<file path="src/rtl/recip_pkg.sv">
// Shared constants and types for the reciprocal output stage.
package recip_pkg;

  localparam int FLG_INVALID = 4;
  localparam int FLG_DIVZ    = 3;
  localparam int FLG_OVF     = 2;
  localparam int FLG_UDF     = 1;
  localparam int FLG_INX     = 0;

  typedef enum logic [1:0] {
    CLS_NORM = 2'd0,
    CLS_ZERO = 2'd1,
    CLS_INF  = 2'd2,
    CLS_NAN  = 2'd3
  } op_class_t;

  function automatic int bias_of(input int ew);
    return (1 << (ew - 1)) - 1;
  endfunction

  // Magnitude bits of +inf: exponent all ones, fraction zero.
  function automatic logic [63:0] inf_bits(input int ew, input int sw);
    return ((64'd1 << ew) - 64'd1) << sw;
  endfunction

  function automatic logic [63:0] qnan_bits(input int ew, input int sw);
    return inf_bits(ew, sw) | (64'd1 << (sw - 1));
  endfunction

endpackage

</file>
<file path="src/rtl/recip_rne_round.sv">
// Combinational round-to-nearest-even incrementer on the quotient fraction.
module recip_rne_round
  import recip_pkg::*;
#(
  parameter int sig_width = 23
) (
  input  logic [sig_width:0]   q,
  input  logic                 g,
  input  logic                 r,
  input  logic                 s,
  output logic [sig_width-1:0] frac,
  output logic                 carry,
  output logic                 inexact
);

  logic             inc;
  logic [sig_width:0] sum;

  assign inc     = g & (r | s | q[0]);
  assign sum     = q + {{sig_width{1'b0}}, inc};
  assign frac    = sum[sig_width-1:0];
  // The hidden bit is always 1, so it dropping to 0 marks a carry out of the fraction.
  assign carry   = q[sig_width] & ~sum[sig_width];
  assign inexact = g | r | s;

endmodule

</file>
<file path="src/rtl/recip_round_pack.sv">
// Reciprocal exponent/round/special-case/pack stage; 2-cycle latency, 1 beat/cycle.
// Two valid/ready register stages; a stalled stage holds, in_ready = ~vA | ready_B.
module recip_round_pack
  import recip_pkg::*;
#(
  parameter int sig_width = 23,
  parameter int exp_width = 8
) (
  input  logic                           clk,
  input  logic                           reset,
  input  logic                           in_valid,
  output logic                           in_ready,
  input  logic                           sign_in,
  input  logic [exp_width-1:0]           exp_in,
  input  logic                           frac_zero_in,
  input  logic                           is_zero_in,
  input  logic                           is_inf_in,
  input  logic                           is_nan_in,
  input  logic                           snan_in,
  input  logic [sig_width:0]             quotient,
  input  logic                           guard_bit,
  input  logic                           round_bit,
  input  logic                           sticky_bit,
  output logic                           out_valid,
  input  logic                           out_ready,
  output logic [exp_width+sig_width:0]   result,
  output logic [4:0]                     flags,
  output logic [4:0]                     flags_sticky,
  input  logic                           flag_clear
);

  localparam int RW = exp_width + sig_width + 1;
  localparam int MW = RW - 1;
  localparam int EW = exp_width + 2;
  localparam logic [EW-1:0] TWO_BIAS = EW'(2 * bias_of(exp_width));
  localparam logic [EW-1:0] EXP_MAX  = EW'((1 << exp_width) - 1);
  localparam logic [RW-1:0] QNAN     = RW'(qnan_bits(exp_width, sig_width));
  localparam logic [MW-1:0] INF_MAG  = MW'(inf_bits(exp_width, sig_width));

  // Stage A state
  logic                 va;
  logic                 sign_a;
  op_class_t            cls_a;
  logic                 snan_a;
  logic [EW-1:0]        er_a;
  logic [sig_width-1:0] frac_a;
  logic                 carry_a;
  logic                 inx_a;

  // Stage B state
  logic                 vb;
  logic [RW-1:0]        res_b;
  logic [4:0]           flg_b;

  logic                 ready_b;
  op_class_t            cls_in;
  logic [EW-1:0]        er_in;
  logic [sig_width-1:0] frac_r;
  logic                 carry_r;
  logic                 inx_r;

  logic [EW-1:0]        er_post;
  logic                 udf;
  logic                 ovf;
  logic [RW-1:0]        res_n;
  logic [4:0]           flg_n;

  assign ready_b  = ~vb | out_ready;
  assign in_ready = ~reset & (~va | ready_b);

  always_comb begin
    cls_in = CLS_NORM;
    if (is_nan_in)       cls_in = CLS_NAN;
    else if (is_inf_in)  cls_in = CLS_INF;
    else if (is_zero_in) cls_in = CLS_ZERO;
  end

  // Exact powers of two invert to an exact power of two one exponent higher.
  assign er_in = frac_zero_in ? (TWO_BIAS - EW'(exp_in))
                              : (TWO_BIAS - EW'(exp_in) - EW'(1));

  recip_rne_round #(.sig_width(sig_width)) u_round (
    .q       (quotient),
    .g       (guard_bit),
    .r       (round_bit),
    .s       (sticky_bit),
    .frac    (frac_r),
    .carry   (carry_r),
    .inexact (inx_r)
  );

  always_ff @(posedge clk) begin
    if (reset) begin
      va      <= 1'b0;
      sign_a  <= 1'b0;
      cls_a   <= CLS_NORM;
      snan_a  <= 1'b0;
      er_a    <= '0;
      frac_a  <= '0;
      carry_a <= 1'b0;
      inx_a   <= 1'b0;
    end else if (in_ready) begin
      va <= in_valid;
      if (in_valid) begin
        sign_a  <= sign_in;
        cls_a   <= cls_in;
        snan_a  <= snan_in;
        er_a    <= er_in;
        frac_a  <= frac_zero_in ? '0 : frac_r;
        carry_a <= ~frac_zero_in & carry_r;
        inx_a   <= ~frac_zero_in & inx_r;
      end
    end
  end

  always_comb begin
    er_post = er_a + EW'(carry_a);
    // Underflow is judged on the pre-round exponent; overflow on the post-round one.
    udf     = er_a[EW-1] | ~|er_a;
    ovf     = ~er_post[EW-1] & (er_post >= EXP_MAX);
    res_n   = {sign_a, er_post[exp_width-1:0], frac_a};
    flg_n   = '0;
    case (cls_a)
      CLS_NAN: begin
        res_n              = QNAN;
        flg_n[FLG_INVALID] = snan_a;
      end
      CLS_INF: begin
        res_n = {sign_a, {MW{1'b0}}};
      end
      CLS_ZERO: begin
        res_n           = {sign_a, INF_MAG};
        flg_n[FLG_DIVZ] = 1'b1;
      end
      default: begin
        if (udf) begin
          res_n          = {sign_a, {MW{1'b0}}};
          flg_n[FLG_UDF] = 1'b1;
          flg_n[FLG_INX] = 1'b1;
        end else if (ovf) begin
          res_n          = {sign_a, INF_MAG};
          flg_n[FLG_OVF] = 1'b1;
          flg_n[FLG_INX] = 1'b1;
        end else begin
          flg_n[FLG_INX] = inx_a;
        end
      end
    endcase
  end

  always_ff @(posedge clk) begin
    if (reset) begin
      vb    <= 1'b0;
      res_b <= '0;
      flg_b <= '0;
    end else if (ready_b) begin
      vb <= va;
      if (va) begin
        res_b <= res_n;
        flg_b <= flg_n;
      end
    end
  end

  // A clear coinciding with a delivery keeps that beat's flags.
  always_ff @(posedge clk) begin
    if (reset) begin
      flags_sticky <= '0;
    end else if (vb && out_ready) begin
      flags_sticky <= flag_clear ? flg_b : (flags_sticky | flg_b);
    end else if (flag_clear) begin
      flags_sticky <= '0;
    end
  end

  assign out_valid = vb;
  assign result    = res_b;
  assign flags     = flg_b;

endmodule

</file>
<file path="config.mk">
export PLATFORM = asap7
export DESIGN_NAME = recip_round_pack
export DESIGN_NICKNAME = d
export VERILOG_FILES = /design/src/rtl/recip_pkg.sv /design/src/rtl/recip_rne_round.sv /design/src/rtl/recip_round_pack.sv
export SDC_FILE = /design/constraint.sdc
export NUM_CORES = 1
export LEC_CHECK = 0
export BUFFER_PORTS_ARGS = -buffer_cell BUFx2_ASAP7_75t_R
export CORE_ASPECT_RATIO = 0.75
export CORE_UTILIZATION = 40
export CORNER = TC
export CTS_CLUSTER_SIZE = 25
export DETAILED_ROUTE_END_ITERATION = 10
export GPL_ROUTABILITY_DRIVEN = 0
export GPL_TIMING_DRIVEN = 0
export MAX_ROUTING_LAYER = M5
export SETUP_SLACK_MARGIN = 15.0
export SLEW_MARGIN = 25
export SYNTH_ARGS = -nofsm -noshare
export SYNTH_HDL_FRONTEND = slang
export SYNTH_SLANG_ARGS = --single-unit
</file>
<file path="constraint.sdc">
# times in ps, capacitances in fF
create_clock -name clk -period 580 [get_ports clk]
set_clock_uncertainty 15 [all_clocks]
set_input_delay 145 -clock clk [delete_from_list [all_inputs] [get_ports clk]]
set_output_delay 145 -clock clk [all_outputs]
set_load 2 [all_outputs]
</file>
==> impl_summary.log <==
[metrics] CTS tree: done
[metrics] number of levels the H-tree was split into: 3
[metrics] M2 global-route usage: roughly a fifth
[metrics] maximum number of pins on one net before global-route repair: 13
[metrics] final wirelength: 1178 um
[metrics] pin slew with the least headroom to its limit: ~120 ps
[metrics] MaxCap Viol Count: 0
[metrics] M3 usage in global routing: 12.62%
[metrics] max-slew violation count: 0
[metrics] busiest metal layer after global routing: M2
[metrics] kind of start point of the critical path: primary input
[metrics] Highest Clock Rate: 2235 MHz
[metrics] number of nets with antenna violations after detailed routing: 0
[metrics] number of library cell types mapped by synthesis: 32
[metrics] 1st-pass router iterations: 3
[metrics] Final Setup Violations: 0
[metrics] Static Leakage: 60.08 nW
[metrics] die area: 199.3 um2
[metrics] initial standard-cell utilization of the core: ~40%
[metrics] routed via count: 4,036
[metrics] worst hold margin: 35.32 ps
[metrics] wire length on M3: between 400 and 500 um
[metrics] final-report hold violation count: 0
[metrics] IO buf count: 88
[metrics] Worst-Skew Late Latency: 64 ps
[metrics] starting DRC count in detailed routing: 100
[metrics] Pwr Total: around 330 uW
[metrics] RSZ-0062 raised after global routing: no
[metrics] Resize count post-CTS: 0
[metrics] GR Util M4: 2.599%
[metrics] DRC violation count after routing: 0
[metrics] worst-case headroom to the max-slew limit: between 60% and 70%
[metrics] required arrival time at the worst endpoint: 420 ps
[metrics] number of cells in the finished layout apart from fillers: 602
[metrics] Syn Std Cell Area: 58.55 um2
[metrics] Post-synth ARST share: 0%
[metrics] overall die width: 15.97 um
[metrics] power density over cell area: 4834 nW/um2
[metrics] CTS max path bufs: 2
[metrics] setup repair bufs after CTS: 0
[metrics] area of the core region: between 100 and 150 um2
[metrics] number of placed instances with taps included: 588
[metrics] minimum period implied by the final worst setup slack: 447.3 ps
[metrics] first-pass GRT wire length: ~1900 um
[metrics] maximum vdd ir drop: approximately 1.2 mV
[metrics] sequential share of the synthesized area: 40.84%
[metrics] crit path kind: in -> out
[metrics] fraction of final layout cells sized beyond drive strength 1: 41.44%
[metrics] die height: 12.48 um
[metrics] CTS Hold Bufs: 0
[metrics] Layout Area Growth over Synthesis: 17.23%
[metrics] half-perimeter wire length after placement: 924.9 um
[metrics] final routed wire length divided by cell count: between 1.5 and 2 um
[metrics] type of the tightest min-delay check: reg -> reg
[metrics] post-synth net total: 470
[metrics] most used flip-flop cell after synthesis: DFFHQNx1_ASAP7_75t_R
[metrics] synthesized instance count: around 420
[metrics] gr usage total: under 10%
[metrics] critical path endpoint category: output pin
[metrics] standard-cell row count: 38
[metrics] clock transition at the registers of the reported paths: 23 ps
[metrics] number of global-route vias before repair: between 3k and 4k
[metrics] number of I/O pins: 90
[metrics] count of inserted antenna diode cells: 0
[metrics] global route overflow: 0
[metrics] Syn Area/Cell: 0.1381 um2
[metrics] CP max FO: 10
[metrics] M4 wire len: 78 um
[metrics] number of nets in the final layout: 569
[metrics] FF+latch count, synth: 82
[metrics] synth warn: 1
[metrics] count of clock tree sinks: 82
[metrics] Final period util: 77.13%
[metrics] status: finished, final reports clean
[metrics] M2 WL: 571 um
[metrics] clock tree root buffer cell: BUFx4_ASAP7_75t_R
[metrics] Setup TNS: 0 ps
[metrics] Vias/cell: 6.704
[metrics] signal arrival time at the worst endpoint: 287 ps
[metrics] clock buffers created by TritonCTS: 9
[metrics by stage]
stage / cell area, um2 / setup slack [ps] / util [%]
2_1_floorplan: 58.55 / 193.1 / -
6_report: 68.64 / 132.7 / 48.02
3_5_place_dp: 67.18 / 132.7 / 47.00
4_1_cts: 68.64 / 133.7 / 48.02
3_3_place_gp: 67.18 / 133.8 / 47.00
5_1_grt: 68.64 / 129.0 / 48.02
[per-layer routing]
metal | vias up | part of all wire (%)
M1 | 1643 | -
M2 | 2170 | 48
M3 | 169 | 40
M4 | 54 | 6.6
M5 | 0 | 4.6
M6 | 0 | 0
M7 | - | 0
[flip-flops by register name, summed over array words and instances, names as in the netlist]
signal        count
cls_a             2
inx_a             1
er_a              9
out_valid         1
sign_a            1
frac_a           23
flags_sticky      5
snan_a            1
flags             5
result           32
va                1
carry_a           1
[path summary, 6_finish.rpt]
| check | slack [ps] | cells past startpoint | end | startpoint |
|---|---|---|---|---|
| worst max-delay path | 133 | 5 | in_ready | reset |
| worst min-delay path | 35 | 1 | result[0] | frac_a[0] |
| worst max register to register | 274 | 7 | result[18] | er_a[1] |
| worst min register to register | 35 | 1 | result[0] | frac_a[0] |
[cells in the mapped netlist (2+ instances only)]
| cell type | count | area, um2 |
|---|---|---|
| NOR2x1_ASAP7_75t_R | 14 | 1.225 |
| AND4x1_ASAP7_75t_R | 5 | 0.5103 |
| BUFx6f_ASAP7_75t_R | 2 | 0.2916 |
| NAND2x1_ASAP7_75t_R | 10 | 0.8748 |
| OR3x1_ASAP7_75t_R | 17 | 1.487 |
| BUFx2_ASAP7_75t_R | 17 | 1.239 |
| OR4x1_ASAP7_75t_R | 6 | 0.6124 |
| AND5x2_ASAP7_75t_R | 3 | 0.8748 |
| DFFHQNx1_ASAP7_75t_R | 82 | 23.91 |
| AND4x2_ASAP7_75t_R | 3 | 0.3499 |
| AND2x2_ASAP7_75t_R | 27 | 2.362 |
| BUFx3_ASAP7_75t_R | 2 | 0.1750 |
| AO21x1_ASAP7_75t_R | 26 | 2.274 |
| AND3x1_ASAP7_75t_R | 16 | 1.400 |
| XOR2x2_ASAP7_75t_R | 7 | 1.123 |
| AND5x1_ASAP7_75t_R | 2 | 0.2333 |
| INVx1_ASAP7_75t_R | 61 | 2.668 |
| OA21x2_ASAP7_75t_R | 14 | 1.429 |
| OAI21x1_ASAP7_75t_R | 8 | 0.9331 |
| XNOR2x1_ASAP7_75t_R | 3 | 0.5249 |
| AOI21x1_ASAP7_75t_R | 10 | 1.166 |
| OA33x2_ASAP7_75t_R | 3 | 0.4374 |
| XNOR2x2_ASAP7_75t_R | 23 | 3.689 |
| OAI22x1_ASAP7_75t_R | 44 | 6.415 |
| OA211x2_ASAP7_75t_R | 6 | 0.6998 |
| OR2x2_ASAP7_75t_R | 7 | 0.6124 |
[logic make-up (layout without fill, tap and decap cells)]
| family | count (synthesis) | count (layout) | share of synthesized area [%] |
|---|---|---|---|
| and+or+nand+nor | 111 | 111 | 18.28 |
| DFF | 82 | 82 | 40.84 |
| xor gates and xnor gates | 33 | 33 | 9.114 |
| AOI/OAI and AO/OA | 115 | 115 | 23.85 |
| buffers and inverters | 83 | 185 | 7.918 |
[worst max-delay path, stage by stage]
cell                delay (ps)
BUFx2_ASAP7_75t_R           19
INVx1_ASAP7_75t_R           31
BUFx2_ASAP7_75t_R           44
AND2x2_ASAP7_75t_R          26
BUFx2_ASAP7_75t_R           21
[power by group]
part	switching (mW)	internal (mW)
clock	0.0539	0.0414
combinational	0.0290	0.0265
sequential	0.00599	0.175
[layout by cell type, fill, tap and decap left out, types with 3 or more instances in the layout]
| cell | count |
|---|---|
| OA33x2_ASAP7_75t_R | 3 |
| NOR2x1_ASAP7_75t_R | 14 |
| AND4x1_ASAP7_75t_R | 5 |
| OA21x2_ASAP7_75t_R | 14 |
| OR4x1_ASAP7_75t_R | 6 |
| AO21x1_ASAP7_75t_R | 26 |
| AND4x2_ASAP7_75t_R | 3 |
| AND2x2_ASAP7_75t_R | 27 |
| OAI21x1_ASAP7_75t_R | 8 |
| OAI22x1_ASAP7_75t_R | 44 |
| XNOR2x1_ASAP7_75t_R | 3 |
| OA211x2_ASAP7_75t_R | 6 |
| AND3x1_ASAP7_75t_R | 16 |
| INVx1_ASAP7_75t_R | 61 |
| OR2x2_ASAP7_75t_R | 7 |
| XOR2x2_ASAP7_75t_R | 7 |
| BUFx4_ASAP7_75t_R | 9 |
| XNOR2x2_ASAP7_75t_R | 23 |
| AOI21x1_ASAP7_75t_R | 10 |
| DFFHQNx1_ASAP7_75t_R | 82 |
| BUFx2_ASAP7_75t_R | 106 |
| AND5x2_ASAP7_75t_R | 3 |
| NAND2x1_ASAP7_75t_R | 10 |
| OR3x1_ASAP7_75t_R | 17 |
[cell type report]
| class | count | area [um2] |
|---|---|---|
| fill | 771 | 74.30 |
| multi-input combinational | 259 | 30.01 |
| sequential | 82 | 23.91 |
| timing repair buffer | 88 | 6.415 |
| inverter | 61 | 2.668 |
| tap | 76 | 2.216 |
| buffer | 22 | 1.968 |
| clock buffer | 12 | 1.312 |
| clock inverter | 2 | 0.1458 |
No activity file was read; power rests on OpenSTA's default activity.
